===== src/rtl/nc_pkg.sv =====
// Shared constants and FSM state encoding for the noise-cancelling frame path.
package nc_pkg;

  localparam int NC_DATA_W    = 32;
  localparam int NC_FRAME_LEN = 128;
  localparam int NC_IDX_W     = 7;

  typedef enum logic [3:0] {
    HSEQ_IDLE = 4'd0,
    HSEQ_RD   = 4'd1,
    HSEQ_LAT  = 4'd2,
    HSEQ_FIRE = 4'd3,
    HSEQ_WAIT = 4'd4,
    HSEQ_WR   = 4'd5,
    HSEQ_NEXT = 4'd6,
    HSEQ_DONE = 4'd7,
    HSEQ_ERR  = 4'd8
  } hseq_state_e;

endpackage


===== src/rtl/hann_frame_sequencer.sv =====
// Frame sequencer for the serial Hanning window unit: per sample it reads the source
// buffer, hands the sample to the window unit, and writes the result to the destination.
module hann_frame_sequencer
  import nc_pkg::*;
#(
  parameter int DATA_W    = NC_DATA_W,
  parameter int FRAME_LEN = NC_FRAME_LEN,
  parameter int IDX_W     = NC_IDX_W,
  parameter int TMO_CYC   = 63
) (
  input  logic              clk,
  input  logic              rst_n,
  input  logic              frame_go,
  input  logic              abort,
  output logic              src_rd_en,
  output logic [IDX_W-1:0]  src_addr,
  input  logic [DATA_W-1:0] src_rd_data,
  output logic              win_start,
  output logic [IDX_W-1:0]  win_index,
  output logic [DATA_W-1:0] win_data,
  input  logic              win_ready,
  input  logic [DATA_W-1:0] win_result,
  output logic              dst_wr_en,
  output logic [IDX_W-1:0]  dst_addr,
  output logic [DATA_W-1:0] dst_wr_data,
  output logic              busy,
  output logic              done,
  output logic              err
);

  localparam int TMO_W = $clog2(TMO_CYC + 1);
  localparam logic [IDX_W-1:0] LAST_IDX = IDX_W'(FRAME_LEN - 1);
  // The counter holds the number of WAIT cycles already spent, so the
  // TMO_CYC-th unanswered WAIT cycle is the one that gives up.
  localparam logic [TMO_W-1:0] TMO_LAST = TMO_W'(TMO_CYC - 1);
  localparam logic [TMO_W-1:0] TMO_SAT  = '1;

  hseq_state_e      state_reg, state_next;
  logic [IDX_W-1:0] idx_reg, idx_next;
  logic [TMO_W-1:0] tmo_reg, tmo_next;

  always_comb begin
    state_next = state_reg;
    idx_next   = idx_reg;
    tmo_next   = tmo_reg;
    case (state_reg)
      HSEQ_IDLE: begin
        if (frame_go) begin
          state_next = HSEQ_RD;
          idx_next   = '0;
        end
      end
      HSEQ_RD:   state_next = HSEQ_LAT;
      HSEQ_LAT:  state_next = HSEQ_FIRE;
      HSEQ_FIRE: begin
        state_next = HSEQ_WAIT;
        tmo_next   = '0;
      end
      HSEQ_WAIT: begin
        if (win_ready) begin
          state_next = HSEQ_WR;
        end else if (tmo_reg == TMO_LAST) begin
          state_next = HSEQ_ERR;
        end else if (tmo_reg != TMO_SAT) begin
          tmo_next = tmo_reg + TMO_W'(1);
        end
      end
      HSEQ_WR:   state_next = HSEQ_NEXT;
      HSEQ_NEXT: begin
        if (idx_reg == LAST_IDX) begin
          state_next = HSEQ_DONE;
        end else begin
          state_next = HSEQ_RD;
          idx_next   = idx_reg + IDX_W'(1);
        end
      end
      HSEQ_DONE: state_next = HSEQ_IDLE;
      HSEQ_ERR:  state_next = HSEQ_IDLE;
      default:   state_next = HSEQ_IDLE;
    endcase
    // abort freezes the frame where it is and drops straight back to IDLE
    if (abort) begin
      state_next = HSEQ_IDLE;
      idx_next   = idx_reg;
      tmo_next   = tmo_reg;
    end
  end

  // Outputs are registered from the next state, so each strobe is high exactly
  // for the cycle the FSM spends in the corresponding state.
  always_ff @(posedge clk) begin
    if (!rst_n) begin
      state_reg   <= HSEQ_IDLE;
      idx_reg     <= '0;
      tmo_reg     <= '0;
      src_rd_en   <= 1'b0;
      src_addr    <= '0;
      win_start   <= 1'b0;
      win_data    <= '0;
      dst_wr_en   <= 1'b0;
      dst_addr    <= '0;
      dst_wr_data <= '0;
      busy        <= 1'b0;
      done        <= 1'b0;
      err         <= 1'b0;
    end else begin
      state_reg <= state_next;
      idx_reg   <= idx_next;
      tmo_reg   <= tmo_next;
      src_rd_en <= (state_next == HSEQ_RD);
      win_start <= (state_next == HSEQ_FIRE);
      dst_wr_en <= (state_next == HSEQ_WR);
      done      <= (state_next == HSEQ_DONE);
      err       <= (state_next == HSEQ_ERR);
      busy      <= !(state_next inside {HSEQ_IDLE, HSEQ_DONE, HSEQ_ERR});
      if (state_next == HSEQ_RD) begin
        src_addr <= idx_next;
      end
      if (state_reg == HSEQ_LAT && state_next == HSEQ_FIRE) begin
        win_data <= src_rd_data;
      end
      // Only a ready seen in WAIT can lead to WR, so strays never reach the buffer.
      if (state_next == HSEQ_WR) begin
        dst_addr    <= idx_reg;
        dst_wr_data <= win_result;
      end
    end
  end

  assign win_index = idx_reg;

endmodule

===== config.mk =====
export PLATFORM = asap7
export DESIGN_NAME = hann_frame_sequencer
export DESIGN_NICKNAME = d
export VERILOG_FILES = /design/src/rtl/nc_pkg.sv /design/src/rtl/hann_frame_sequencer.sv
export SDC_FILE = /design/constraint.sdc
export NUM_CORES = 1
export LEC_CHECK = 0
export ABC_AREA = 1
export BUFFER_PORTS_ARGS = -buffer_cell BUFx4_ASAP7_75t_R
export CORE_AREA = 1.2 1.2 14.3 14.5
export CORNER = BC
export CTS_BUF_LIST = BUFx16f_ASAP7_75t_R
export DETAILED_ROUTE_END_ITERATION = 7
export DIE_AREA = 0 0 15.5 15.7
export GPL_ROUTABILITY_DRIVEN = 0
export GPL_TIMING_DRIVEN = 0
export PLACE_DENSITY = 0.76
export RECOVER_POWER = 50
export SYNTH_ARGS = -nofsm -noshare
export SYNTH_HDL_FRONTEND = slang
export SYNTH_SLANG_ARGS = --single-unit

===== constraint.sdc =====
# times in ps, capacitances in fF
create_clock -name clk -period 380 [get_ports clk]
set_clock_uncertainty 20 [all_clocks]
set_input_delay 38 -clock clk [delete_from_list [all_inputs] [get_ports clk]]
set_output_delay 38 -clock clk [all_outputs]
set_load 1 [all_outputs]

===== asap7_excerpts/config.mk =====
# Some lines of asap7/config.mk
# The design's config.mk overrides what is set with ?=.
export DONT_USE_CELLS          = *x1p*_ASAP7* *xp*_ASAP7*
export DONT_USE_CELLS          += SDF* ICG*
export PLACE_DENSITY ?= 0.60
export MIN_ROUTING_LAYER       ?= M2
export MIN_CLK_ROUTING_LAYER   ?= M4
export MAX_ROUTING_LAYER       ?= M7

===== asap7_excerpts/tech.lef =====
# Some lines of asap7/lef/asap7_tech_1x_201209.lef
LAYER M2
  TYPE ROUTING ;
  DIRECTION HORIZONTAL ;
  WIDTH 0.018 ;
  PITCH 0.045 0.036 ;
END M2
LAYER M3
  TYPE ROUTING ;
  DIRECTION VERTICAL ;
  PITCH 0.036 ;
  WIDTH 0.018 ;
END M3
LAYER M4
  TYPE ROUTING ;
  DIRECTION HORIZONTAL ;
  PITCH 0.048 ;
  WIDTH 0.024 ;
END M4
LAYER M5
  TYPE ROUTING ;
  DIRECTION VERTICAL ;
  PITCH 0.048 ;
  WIDTH 0.024 ;
END M5
LAYER M6
  TYPE ROUTING ;
  DIRECTION HORIZONTAL ;
  PITCH 0.064 ;
  WIDTH 0.032 ;
END M6
LAYER M7
  TYPE ROUTING ;
  DIRECTION VERTICAL ;
  PITCH 0.064 ;
  WIDTH 0.032 ;
  TYPE ROUTING ;
  DIRECTION VERTICAL ;
END M7
# Some lines of asap7/lef/asap7sc7p5t_28_R_1x_220121a.lef
SITE asap7sc7p5t
  CLASS CORE ;
  SIZE 0.054 BY 0.270 ;
END asap7sc7p5t

===== asap7_excerpts/setRC.tcl =====
# Some lines of asap7/setRC.tcl
# kohm/um and fF/um, for estimates until the routed wires are extracted.
set_layer_rc -layer M2 -resistance 4.62311E-02 -capacitance 1.84542E-01
set_layer_rc -layer M3 -resistance 3.63251E-02 -capacitance 1.53955E-01
set_layer_rc -layer M4 -resistance 2.03083E-02 -capacitance 1.89434E-01
set_layer_rc -layer M5 -resistance 1.93005E-02 -capacitance 1.71593E-01
set_layer_rc -layer M6 -resistance 1.18619E-02 -capacitance 1.76146E-01
set_layer_rc -layer M7 -resistance 1.25311E-02 -capacitance 1.47030E-01
set_wire_rc -signal -resistance 3.23151E-02 -capacitance 1.73323E-01
set_wire_rc -clock -resistance 5.13971E-02 -capacitance 1.44549E-01

===== asap7_excerpts/cells.lib =====
/* Parts of the Liberty data used for synthesis and timing (excerpt, values as in the source). It
   holds, for a selection of cell families, the type with the most total area after synthesis of run
   1. Some cells of the worst setup path after layout of run 1 are included. Delay tables are given
   for some arcs of that path. The other tables are samples, cut to their first index points. All
   files have the units and conditions of the first. Everything else is left out. */
/* asap7/lib/NLDM/asap7sc7p5t_AO_RVT_FF_nldm_211120.lib.gz */
library (asap7sc7p5t_AO_RVT_FF_nldm_211120) {
  delay_model : table_lookup;
  capacitive_load_unit (1,ff);
  leakage_power_unit : "1pW";
  time_unit : "1ps";
  voltage_unit : "1V";
  input_threshold_pct_fall : 50;
  input_threshold_pct_rise : 50;
  nom_temperature : 0;
  nom_voltage : 0.77;
  output_threshold_pct_fall : 50;
  output_threshold_pct_rise : 50;
  slew_lower_threshold_pct_fall : 10;
  slew_lower_threshold_pct_rise : 10;
  slew_upper_threshold_pct_fall : 90;
  slew_upper_threshold_pct_rise : 90;
  operating_conditions (PVT_0P77V_0C) {
    process : 1;
    temperature : 0;
    voltage : 0.77;
  }
  lu_table_template (delay_template_7x7_x1) {
    variable_1 : input_net_transition;
    variable_2 : total_output_net_capacitance;
  }
  cell (AOI21x1_ASAP7_75t_R) {
    area : 0.11664;
    pin (Y) {
      direction : output;
      function : "(!A1 * !B) + (!A2 * !B)";
      timing () {
        related_pin : "A1";
        timing_sense : negative_unate;
        timing_type : combinational;
        cell_fall (delay_template_7x7_x1) {
          index_1 ("5, 10, 20, 40, 80, 160, 320");
          index_2 ("0.36, 0.72, 1.44, 2.88, 5.76, 11.52, 23.04");
          values ( \
            "5.51302, 6.27538, 7.81533, 10.717, 16.4825, 28.006, 50.8797", \
            "6.77372, 7.69023, 9.24866, 12.1756, 17.986, 29.4438, 52.3248", \
            "8.44254, 9.59539, 11.6772, 15.1407, 21.0177, 32.4802, 55.4342", \
            "10.4824, 11.9973, 14.7353, 19.315, 26.7816, 38.7361, 61.7303", \
            "13.1093, 15.0136, 18.5546, 24.4104, 34.1951, 49.7309, 74.2689", \
            "16.2209, 18.8144, 23.2146, 30.9291, 43.7946, 63.9627, 95.6894", \
            "19.7663, 23.1971, 29.0165, 39.1292, 55.4806, 82.2676, 123.431" \
          );
        }
      }
    }
    pin (A1) {
      direction : input;
      capacitance : 1.23979;
    }
    pin (A2) {
      direction : input;
      capacitance : 1.08977;
    }
    pin (B) {
      direction : input;
      capacitance : 1.24162;
    }
  }
}
/* asap7/lib/NLDM/asap7sc7p5t_OA_RVT_FF_nldm_211120.lib.gz */
library (asap7sc7p5t_OA_RVT_FF_nldm_211120) {
  cell (OAI21x1_ASAP7_75t_R) {
    area : 0.11664;
    leakage_power () {
      value : 91.5746;
    }
    pin (Y) {
      direction : output;
      function : "(!A1 * !A2) + (!B)";
    }
    pin (A1) {
      direction : input;
      capacitance : 1.23921;
    }
    pin (A2) {
      direction : input;
      capacitance : 1.07892;
    }
    pin (B) {
      direction : input;
      capacitance : 1.37889;
    }
  }
}
/* asap7/lib/NLDM/asap7sc7p5t_SIMPLE_RVT_FF_nldm_211120.lib.gz */
library (asap7sc7p5t_SIMPLE_RVT_FF_nldm_250407) {
  lu_table_template (delay_template_7x7) {
    variable_1 : input_net_transition;
    variable_2 : total_output_net_capacitance;
  }
  power_lut_template (power_template_7x7) {
    variable_1 : input_transition_time;
    variable_2 : total_output_net_capacitance;
  }
  cell (NAND2x2_ASAP7_75t_R) {
    area : 0.1458;
    pin (Y) {
      direction : output;
      function : "(!A) + (!B)";
      timing () {
        related_pin : "A";
        timing_sense : negative_unate;
        timing_type : combinational;
        cell_rise (delay_template_7x7) {
          index_1 ("5, 10, 20, 40, 80, 160, 320");
          index_2 ("1.44, 2.88, 5.76, 11.52, 23.04, 46.08, 92.16");
          values ( \
            "7.70223, 9.71987, 13.6363, 21.3366, 36.6264, 67.135, 128.084", \
            "9.34862, 11.3785, 15.3199, 23.0438, 38.3531, 68.8662, 129.848", \
            "12.2252, 14.6549, 18.7669, 26.515, 41.8539, 72.3806, 133.367", \
            "16.3774, 19.5022, 24.8643, 33.517, 48.88, 79.4439, 140.475", \
            "22.4811, 26.5498, 33.5988, 44.9362, 62.9085, 93.5507, 154.657", \
            "31.7285, 37.1278, 46.3945, 61.2255, 84.9883, 121.485, 183.076", \
            "46.8582, 53.7978, 65.5195, 85.1937, 116.415, 164.683, 238.864" \
          );
        }
      }
    }
    pin (A) {
      direction : input;
      capacitance : 2.09909;
    }
    pin (B) {
      direction : input;
      capacitance : 2.22176;
    }
  }
  cell (NAND3x1_ASAP7_75t_R) {
    area : 0.16038;
    cell_leakage_power : 109.163;
    leakage_power () {
      value : 109.163;
    }
    pin (Y) {
      direction : output;
      function : "(!A) + (!B) + (!C)";
      internal_power () {
        related_pin : "C";
        rise_power (power_template_7x7) {
          index_1 ("5, 10");
          index_2 ("0.72, 1.44, 2.88");
          values ( \
            "1.21546, 1.2178, 1.21915", \
            "1.19615, 1.19833, 1.20364" \
          );
        }
      }
    }
    pin (A) {
      direction : input;
      capacitance : 1.42068;
    }
    pin (B) {
      direction : input;
      capacitance : 1.38196;
    }
    pin (C) {
      direction : input;
      capacitance : 1.33341;
    }
  }
}
/* asap7/lib/NLDM/asap7sc7p5t_SEQ_RVT_FF_nldm_220123.lib */
library (asap7sc7p5t_SEQ_RVT_FF_nldm_220123) {
  lu_table_template (delay_template_7x7) {
    variable_1 : input_net_transition;
    variable_2 : total_output_net_capacitance;
  }
  power_lut_template (passive_power_template_7x1) {
    variable_1 : input_transition_time;
  }
  cell (DFFHQNx1_ASAP7_75t_R) {
    area : 0.2916;
    leakage_power () {
      value : 150.698;
    }
    pin (QN) {
      direction : output;
      function : "IQN";
      timing () {
        related_pin : "CLK";
        timing_sense : non_unate;
        timing_type : rising_edge;
        cell_fall (delay_template_7x7) {
          index_1 ("5, 10, 20, 40, 80, 160, 320");
          index_2 ("0.72, 1.44, 2.88, 5.76, 11.52, 23.04, 46.08");
          values ( \
            "32.221, 35.789, 41.5655, 50.4255, 65.2031, 92.4605, 145.878", \
            "33.746, 37.3171, 43.095, 51.954, 66.7169, 93.9906, 147.409", \
            "36.461, 40.0331, 45.8049, 54.6668, 69.46, 96.7046, 150.123", \
            "40.3932, 43.9543, 49.7248, 58.5865, 73.3693, 100.627, 154.045", \
            "45.564, 49.1282, 54.8955, 63.7651, 78.5317, 105.809, 159.231", \
            "52.3004, 55.8437, 61.6145, 70.4879, 85.2735, 112.537, 165.966", \
            "60.604, 64.1543, 69.9242, 78.7897, 93.5819, 120.861, 174.31" \
          );
        }
      }
    }
    pin (CLK) {
      direction : input;
      capacitance : 0.52201;
      internal_power () {
        when : "(!D * !QN)";
        fall_power (passive_power_template_7x1) {
          index_1 ("5, 10");
          values ( \
            "0.729938, 0.724046" \
          );
        }
      }
    }
    pin (D) {
      direction : input;
      capacitance : 0.62135;
    }
    ff (IQN,IQNN) {
      clocked_on : "CLK";
      next_state : "!D";
    }
  }
}

## The excerpt's cells in the synthesized netlist of run 1

Cells by type:

| cell type | number | area (um2) |
|---|---|---|
| DFFHQNx1 | 100 | 29.160 |
| NAND3x1 | 43 | 6.896 |
| OAI21x1 | 54 | 6.299 |
| AOI21x1 | 49 | 5.715 |
| NAND2x2 | 5 | 0.729 |
| types not in the excerpt (21) | 353 | 26.988 |
| all cells | 604 | 75.787 |

## Worst setup path after layout of run 1, arc by arc

Extracted parasitics: loads include the wires, and delays are computed at the effective capacitance, not at the whole load.

- Kind: register to register
- Launch clock arrival: 39.7 ps

Arcs:

| cell type | pins | transitions | input wire delay (ps) | input slew (ps) | output load (fF) | arc delay (ps) |
|---|---|---|---|---|---|---|
| DFFHQNx1 | CLK -> QN | rise -> fall | 0.0 | 12.9 | 4.40 | 48.4 |
| NAND2x1 | B -> Y | fall -> rise | 0.4 | 33.5 | 5.16 | 27.6 |
| NOR2x1 | A -> Y | rise -> fall | 0.4 | 38.8 | 9.84 | 38.8 |
| NAND2x1 | B -> Y | fall -> rise | 0.3 | 58.7 | 1.91 | 21.9 |
| AOI21x1 | A1 -> Y | rise -> fall | 0.3 | 25.7 | 4.35 | 19.3 |
| AND2x2 | A -> Y | fall -> fall | 0.7 | 27.6 | 0.72 | 20.7 |
| BUFx3 | A -> Y | fall -> fall | 0.0 | 6.0 | 10.25 | 19.7 |
| NAND2x2 | A -> Y | fall -> rise | 1.2 | 22.2 | 5.88 | 19.4 |
| BUFx3 | A -> Y | rise -> rise | 0.7 | 25.3 | 12.75 | 26.4 |
| NAND2x1 | B -> Y | rise -> fall | 2.8 | 31.8 | 1.28 | 10.6 |
| AOI21x1 | A2 -> Y | fall -> rise | 0.1 | 13.9 | 0.71 | 9.5 |

- Arrival time: 309.0 ps
- Required time: 385.0 ps
- Slack: 76.1 ps

==> impl_metrics.env, run 1 <==
export IMPL_drive_gt1_share_pct=38.3
export IMPL_synth_area_per_cell_um2=0.125
export IMPL_leakage_uw=0.0688
export IMPL_antenna_left=0
export IMPL_drtIter0Drc=97
export IMPL_h_tree_depth=3
export IMPL_cts_tree="done"
export IMPL_m2_length_um=649
export IMPL_drv_slew=0
export IMPL_area_growth_pct=33.7
export IMPL_final_common_cell="BUFx4"
export IMPL_fmax_mhz=3290
export IMPL_first_global_vias=5463
export IMPL_worstSetupPathDepth=10
export IMPL_worstPathMaxFanout=10
export IMPL_r2r_cells=10
export IMPL_top_regs="dst_wr_data: 32 flops, win_data: 32 flops"
export IMPL_switching_share_pct=22.9
export IMPL_crit_chain="NAND2x1, NOR2x1, NAND2x1, AOI21x1, AND2x2, BUFx3, NAND2x2, BUFx3, NAND2x1, AOI21x1"
export IMPL_cp_top_family="simple AND/OR/NAND/NOR gates"
export IMPL_ys_warn_count=1
export IMPL_status="completed"
export IMPL_dr_pass1_iters=4
export IMPL_setup_violations=0
export IMPL_p_int_uw=742
export IMPL_drc=0
export IMPL_path_clk_slew_ps=13
export IMPL_slowest_stage="DFFHQNx1"
export IMPL_port_buffers=157
export IMPL_numClockSinks=100
export IMPL_worst_setup_path_end_kind="register"
export IMPL_tightest_slew_ps=64.1
export IMPL_reg2reg_slack_ps=76
export IMPL_fin_nets=873
export IMPL_m3_length_um=703
export IMPL_cap_viol_max_count=0
export IMPL_synth_seq_area_share_pct=38.5
export IMPL_ioPinCount=160
export IMPL_fp_row_count=48
export IMPL_vias_per_cell=5.99
export IMPL_rr_startpoint="state_reg[1]"
export IMPL_ir_drop_mv=4.02
export IMPL_placed_cells=857
export IMPL_crit_top_cell="NAND2x1"
export IMPL_coreArea_um2=169
export IMPL_cts_setup_buffers=0
export IMPL_max_stage_delay_ps=48
export IMPL_synthCells=604
export IMPL_grt_max_degree=18
export IMPL_drt_wl_total_um=1600
export IMPL_synth_distinct_cells=26
export IMPL_ys_ff_latch=100
export IMPL_grt_util_all_layers_pct=8.23
export IMPL_rsz0062_at_grt="false"
export IMPL_antennaDiodeCount=0
export IMPL_p_switching_uw=220
export IMPL_die_w_um=15.5
export IMPL_die_h_um=15.7
export IMPL_syn_nets=673
export IMPL_stdcell_count=905
export IMPL_power_frac_seq_pct=42.0
export IMPL_grt_ovfl_total=0
export IMPL_insertion_delay_ps=40
export IMPL_cp_startpoint="state_reg[1]"
export IMPL_place_ws_ps=94.7
export IMPL_setup_worst_path_start_class="register"
export IMPL_p_clk_share_pct=48.5
export IMPL_hpwl_um=1250
export IMPL_start_util_pct=44.9
export IMPL_combPwrFrac_pct=9.4
export IMPL_min_period_over_period_pct=80.0
export IMPL_p_per_area_nw_per_um2=9490
export IMPL_path_buf_inv=2
export IMPL_n_fill_cell=836
export IMPL_finalSetupTns_ps=0
export IMPL_critPathKind="register to register"
export IMPL_finalHoldViolations=0
export IMPL_cts_buffer_depth=2
export IMPL_vias=5419
export IMPL_most_common_layout_cells="157 x BUFx4, 109 x INVx1, 100 x DFFHQNx1"
export IMPL_cp_required_ps=385
export IMPL_netlist_area_um2=75.8
export IMPL_cts_root_buf="BUFx16f"
export IMPL_cts_made_buffers=9
export IMPL_wire_per_inst_um=1.77
export IMPL_min_period_ps=304
export IMPL_top_layer="M5"
export IMPL_grt_pass1_wl_um=2620
export IMPL_die_area_um2=243
export IMPL_wl_m4_um=178
export IMPL_critPathCapture="win_data[4]"
export IMPL_rr_endpoint="win_data[4]"
export IMPL_arrival_ps=309
export IMPL_hp_class="input pin to register"
export IMPL_finalWorstSetupSlack_ps=76.1
export IMPL_relSlewSlack_pct=80.0
==> per-layer routing <==
layer / vias to the layer above / global-route usage [%]
M4: 70 / 4.11
M1: 2244 / -
M3: 263 / 15.0
M6: 0 / 0
M5: 0 / 3.27
M7: - / 0
M2: 2842 / 18.1
==> metrics by stage <==
step | instance area, um2 | util [%] | hold slack, ps | power (uW)
5_1_grt | 101 | 60.1 | 0.593 | 980
3_3_place_gp | 94.6 | 56.1 | 23.6 | 499
6_report | 101 | 60.1 | 1.29 | 962
2_1_floorplan | 75.8 | - | 20.9 | 462
4_1_cts | 102 | 60.2 | 0.784 | 966
3_5_place_dp | 94.6 | 56.1 | 23.4 | 500
==> Yosys cell counts (all sizes together) <==
cell type | number | area [um2]
OAI22 | 1 | 0.146
AOI211 | 1 | 0.175
OR2 | 3 | 0.262
AND3 | 8 | 0.700
NOR2 | 66 | 6.01
NOR3 | 1 | 0.160
OAI21 | 54 | 6.30
OR3 | 2 | 0.175
NAND2 | 65 | 5.98
AOI21 | 49 | 5.72
AO21 | 7 | 0.612
DFFHQN | 100 | 29.2
BUF | 33 | 3.15
INV | 112 | 5.02
AND2 | 54 | 4.78
OA21 | 4 | 0.408
AOI22 | 1 | 0.146
NAND3 | 43 | 6.90
==> how the worst min path moves through the flow <==
stage	from	endpoint	slack, ps	cells past startpoint
4_1_cts	rst_n	dst_wr_data[17]	0.8	3
3_5_place_dp	src_addr[5]	src_addr[5]	23	3
6_report	rst_n	dst_wr_data[18]	1	3
5_1_grt	rst_n	dst_wr_data[16]	0.6	3
2_1_floorplan	win_result[16]	dst_wr_data[16]	21	2
3_3_place_gp	src_addr[5]	src_addr[5]	24	3
==> worst reg2reg max path: stages (launching register included) <==
cell and delay [ps]:
DFFHQNx1 48, NAND2x1 28, NOR2x1 39, NAND2x1 22, AOI21x1 20, AND2x2 21
BUFx3 20, NAND2x2 21, BUFx3 27, NAND2x1 13, AOI21x1 10
==> power groups by stage <==
stage               logic [uW]  clock network [uW]  registers [uW]
floorplan                 45.6                   0             416
global placement          83.1                   0             416
detailed placement        83.8                   0             416
CTS                       91.4                 470             405
global route              94.6                 482             404
finish                    90.8                 466             404
==> logic make-up after synthesis <==
logic type	Yosys count	share of synthesized area (%)
AOI/OAI and AO/OA	117	17.8
buffers and inverters	145	10.8
DFF	100	38.5
and+or+nand+nor	242	32.9
==> area by class of cell <==
cell class	instances	area, um2	area share [%]
Buffer	33	3.08	3.04
Clock buffer	12	3.85	3.80
Clock inverter	4	0.758	0.748
Inverter	112	4.96	4.89
Multi-Input combinational cell	359	38.4	37.9
Sequential cell	100	29.2	28.8
Tap cell	96	2.80	2.76
Timing Repair Buffer	189	18.4	18.1
==> timing repair <==
action / 4_1_cts / 5_1_grt
gates resized for setup: 0 / 0
hold buffers: 32 / 0
hold endpoints to repair: 32 / 0
(Power assumes the default switching activity.)
==> run 2: changes to the inputs <==
clock period = 315 ps   (was 380 ps; I/O delays follow)
==> impl_metrics.env, run 2 (synthesis gave the netlist of run 1 again) <==
export IMPL_status="completed"
export IMPL_m2_length_um=662
export IMPL_cts_setup_buffers=0
export IMPL_m3_length_um=722
export IMPL_min_period_ps=293
export IMPL_drc=0
export IMPL_grt_ovfl_total=0
export IMPL_whs_ps=1.64
export IMPL_worstPathMaxFanout=10
export IMPL_ioPinCount=160
export IMPL_min_period_over_period_pct=92.9
export IMPL_grt_util_all_layers_pct=8.38
export IMPL_port_buffers=157
export IMPL_path_clk_slew_ps=13
export IMPL_p_per_area_nw_per_um2=11300
export IMPL_relSlewSlack_pct=80.9
export IMPL_top_layer="M5"
export IMPL_wl_m4_um=174
export IMPL_vias=5568
export IMPL_final_common_cell="BUFx4"
export IMPL_antennaDiodeCount=0
export IMPL_die_area_um2=243
export IMPL_die_h_um=15.7
export IMPL_vias_per_cell=5.93
export IMPL_cts_buffer_depth=2
export IMPL_antenna_left=0
export IMPL_cts_made_buffers=9
export IMPL_insertion_delay_ps=40
export IMPL_top_regs="dst_wr_data: 32 flops, win_data: 32 flops"
export IMPL_start_util_pct=44.9
export IMPL_drive_gt1_share_pct=40.9
export IMPL_setup_worst_path_start_class="register"
export IMPL_crit_top_cell="NAND2x2"
export IMPL_critPathKind="register to register"
export IMPL_worst_setup_path_end_kind="register"
export IMPL_h_tree_depth=3
export IMPL_most_common_layout_cells="157 x BUFx4, 109 x INVx1, 100 x DFFHQNx1"
export IMPL_coreArea_um2=169
export IMPL_fp_row_count=48
export IMPL_dr_pass1_iters=4
export IMPL_first_global_vias=5616
export IMPL_drt_wl_total_um=1630
export IMPL_die_w_um=15.5
export IMPL_finalPower_uw=1170
export IMPL_drv_slew=0
export IMPL_crit_chain="NOR2x1, NAND2x2, INVx1, AOI21x1, NAND2x2, AND2x2, BUFx3, NAND2x2, BUFx3, NAND2x1, AOI21x1"
export IMPL_leakage_uw=0.0703
export IMPL_fin_nets=907
export IMPL_wire_per_inst_um=1.74
export IMPL_ir_drop_mv=4.87
export IMPL_cts_root_buf="BUFx16f"
export IMPL_hp_class="input pin to register"
export IMPL_finalSetupTns_ps=0
export IMPL_cap_viol_max_count=0
export IMPL_hold_buffers=63
export IMPL_grt_max_degree=18
export IMPL_max_stage_delay_ps=49
export IMPL_rsz0062_at_grt="false"
export IMPL_tightest_slew_ps=61.1
export IMPL_drtIter0Drc=101
export IMPL_fmax_mhz=3420
export IMPL_arrival_ps=298
export IMPL_slowest_stage="DFFHQNx1"
export IMPL_hpwl_um=1250
export IMPL_numClockSinks=100
export IMPL_cp_required_ps=320
export IMPL_grt_pass1_wl_um=2680
export IMPL_cts_resized=0
export IMPL_setup_violations=0
export IMPL_area_growth_pct=37.1
export IMPL_cts_tree="done"
export IMPL_finalHoldViolations=0
[run 2: cell type report]
type / instances / area, um2
Fill cell: 821 / 64.8
Multi-Input combinational cell: 359 / 38.5
Sequential cell: 100 / 29.2
Timing Repair Buffer: 223 / 20.8
Inverter: 112 / 4.96
Clock buffer: 12 / 3.85
Buffer: 33 / 3.08
Tap cell: 96 / 2.80
Clock inverter: 4 / 0.758
[run 2: metal layers]
metal	global-route usage (%)	vias up
M1	-	2312
M2	18.4	2906
M3	15.4	280
M4	3.98	70
M5	3.37	0
M6	0	0
M7	0	-
[run 2: where the power goes]
part / switching, uW / internal (uW) / leakage (uW)
registers: 1.54 / 486 / 0.0165
logic: 56.3 / 62.8 / 0.0497
clock network: 210 / 353 / 0.00417
[run 2: path summary, 6_finish.rpt]
check	slack, ps	startpoint	end	cells past startpoint
max	22	state_reg[1]	win_data[4]	11
min	2	src_rd_data[25]	win_data[25]	3
max reg2reg	22	state_reg[1]	win_data[4]	11
min reg2reg	24	src_addr[5]	src_addr[5]	3
[run 2: metrics by stage]
step	cells	utilization [%]	worst slack (ps)	cell area, um2
2_1_floorplan	604	-	49.4	75.8
3_3_place_gp	857	56.1	31.2	94.6
3_5_place_dp	857	56.1	29.7	94.6
4_1_cts	936	61.5	30.0	104
5_1_grt	939	61.6	9.35	104
6_report	939	61.6	22.2	104
[run 2: critical path, delay by kind of cell, from the launching register on]
family          cells  cell delay, ps
buf+inv             3              66
flops               1              49
simple gates        6             102
compound gates      2              33
==> run 3: changes to the inputs <==
CORE_AREA = 1.2 1.2 16.9 12.4   (was 1.2 1.2 14.3 14.5)
DIE_AREA = 0 0 18.1 13.6   (was 0 0 15.5 15.7)
==> impl_metrics.env, run 3 (synthesis gave the netlist of run 1 again) <==
export IMPL_status="completed"
export IMPL_max_stage_delay_ps=53
export IMPL_insertion_delay_ps=39
export IMPL_start_util_pct=45.0
export IMPL_worstPathMaxFanout=10
export IMPL_worst_setup_path_end_kind="register"
export IMPL_path_clk_slew_ps=12
export IMPL_die_w_um=18.1
export IMPL_numClockSinks=100
export IMPL_cts_made_buffers=9
export IMPL_finalPower_uw=1080
export IMPL_final_common_cell="BUFx4"
export IMPL_setup_worst_path_start_class="register"
export IMPL_fp_row_count=40
export IMPL_path_buf_inv=2
export IMPL_cp_required_ps=321
export IMPL_drv_slew=0
export IMPL_n_fill_cell=856
export IMPL_cts_root_buf="BUFx16f"
export IMPL_leakage_uw=0.0694
export IMPL_h_tree_depth=3
export IMPL_cts_resized=0
export IMPL_antennaDiodeCount=0
export IMPL_cap_viol_max_count=0
export IMPL_finalSetupTns_ps=0
export IMPL_cts_buffer_depth=2
export IMPL_setup_violations=0
export IMPL_most_common_layout_cells="157 x BUFx4, 109 x INVx1, 100 x DFFHQNx1"
export IMPL_port_buffers=157
export IMPL_stdcell_count=924
export IMPL_top_regs="dst_wr_data: 32 flops, win_data: 32 flops"
export IMPL_relSlewSlack_pct=79.5
export IMPL_post_route_util_pct=60.7
export IMPL_min_period_ps=298
export IMPL_hpwl_um=1280
export IMPL_fmax_mhz=3360
export IMPL_arrival_ps=304
export IMPL_coreArea_um2=169
export IMPL_m3_length_um=758
export IMPL_min_period_over_period_pct=94.5
export IMPL_wl_m4_um=94
export IMPL_area_growth_pct=34.9
export IMPL_cts_tree="done"
export IMPL_ir_drop_mv=4.78
export IMPL_die_h_um=13.6
export IMPL_cp_top_family="simple AND/OR/NAND/NOR gates"
export IMPL_finalHoldViolations=0
export IMPL_fin_nets=908
export IMPL_grt_ovfl_total=0
export IMPL_antenna_left=0
export IMPL_first_global_vias=5533
export IMPL_grt_pass1_wl_um=2600
export IMPL_placed_cells=841
export IMPL_rsz0062_at_grt="false"
export IMPL_drtIter0Drc=58
export IMPL_crit_chain="NAND2x1, NOR2x1, NAND2x1, AOI21x1, AND2x2, BUFx3, NAND2x2, BUFx3, NAND2x1, AOI21x1"
export IMPL_grt_util_all_layers_pct=8.17
export IMPL_critPathKind="register to register"
export IMPL_vias=5615
export IMPL_p_per_area_nw_per_um2=10600
export IMPL_die_area_um2=246
export IMPL_dr_pass1_iters=4
export IMPL_wire_per_inst_um=1.74
export IMPL_hp_class="input pin to register"
export IMPL_slowest_stage="DFFHQNx1"
export IMPL_m2_length_um=644
export IMPL_grt_max_degree=17
export IMPL_tightest_slew_ps=65.6
export IMPL_ioPinCount=160
export IMPL_crit_top_cell="NAND2x1"
export IMPL_drt_wl_total_um=1610
export IMPL_vias_per_cell=6.08
export IMPL_drc=0
export IMPL_drive_gt1_share_pct=40.8
run 3: cell types whose count changed in the layout (fill, tap and decap cells not counted):
cell / before / now
INVx6: 0 / 1
NAND2x2: 5 / 4
BUFx16f: 12 / 9
INVx2: 4 / 5
BUFx2: 85 / 86
NOR2x2: 4 / 3
INVx5: 0 / 2
CKINVDCx5p33: 2 / 0
INVx3: 1 / 2
NOR2x1: 62 / 63
NAND2x1: 60 / 61
run 3: layout make-up:
type / instances / area [um2] / area share, %
well taps: 80 / 2.33 / 2.28
plain buffers: 33 / 3.08 / 3.01
clock inverters: 7 / 0.539 / 0.528
repair buffers: 224 / 20.9 / 20.5
inverters: 112 / 4.99 / 4.88
multi-input cells: 359 / 38.3 / 37.5
clock buffers: 9 / 2.89 / 2.82
flip-flops and latches: 100 / 29.2 / 28.5
run 3: timing repair:
| action | in CTS | in global routing |
|---|---|---|
| hold buffers | 67 | 0 |
| hold endpoints to repair | 64 | 0 |
| setup buffers | 0 | 0 |
| endpoints found under the setup margin | 0 | 0 |
run 3: per-stage QoR:
stage | setup slack, ps | hold WS (ps) | cell area (um2)
2_1_floorplan | 49.4 | 14.4 | 75.8
3_3_place_gp | 30.6 | 23.9 | 94.1
3_5_place_dp | 28.9 | 24.2 | 94.1
4_1_cts | 29.1 | 1.84 | 102
5_1_grt | 8.90 | 2.16 | 102
6_report | 17.4 | 3.35 | 102
run 3: metal layers:
metal  part of all wire, %  track usage (%)
M7                       0                0
M6                       0                0
M5                     7.1             3.52
M4                     5.8             2.84
M3                      47             15.9
M2                      40             17.8
run 3: worst paths after layout:
kind,start,endpoint,slack (ps),cells after the start
worst min-delay path,win_result[24],dst_wr_data[24],3,4
worst min register to register,src_addr[5],src_addr[5],24,3
worst max register to register,err,win_data[25],17,10
worst max-delay path,err,win_data[25],17,10
run 3: worst register-to-register path, stage delays in order (launching register included):
cell and delay [ps]:
DFFHQNx1 53, NAND2x1 26, NOR2x1 35, NAND2x1 20
AOI21x1 18, AND2x2 21, BUFx3 20, NAND2x2 21
BUFx3 27, NAND2x1 15, AOI21x1 10
run 3: report_power, final:
part / switching, uW / total [uW] / internal, uW
clock network: 201 / 472 / 271
registers: 1.56 / 488 / 487
logic: 55.9 / 119 / 63.0
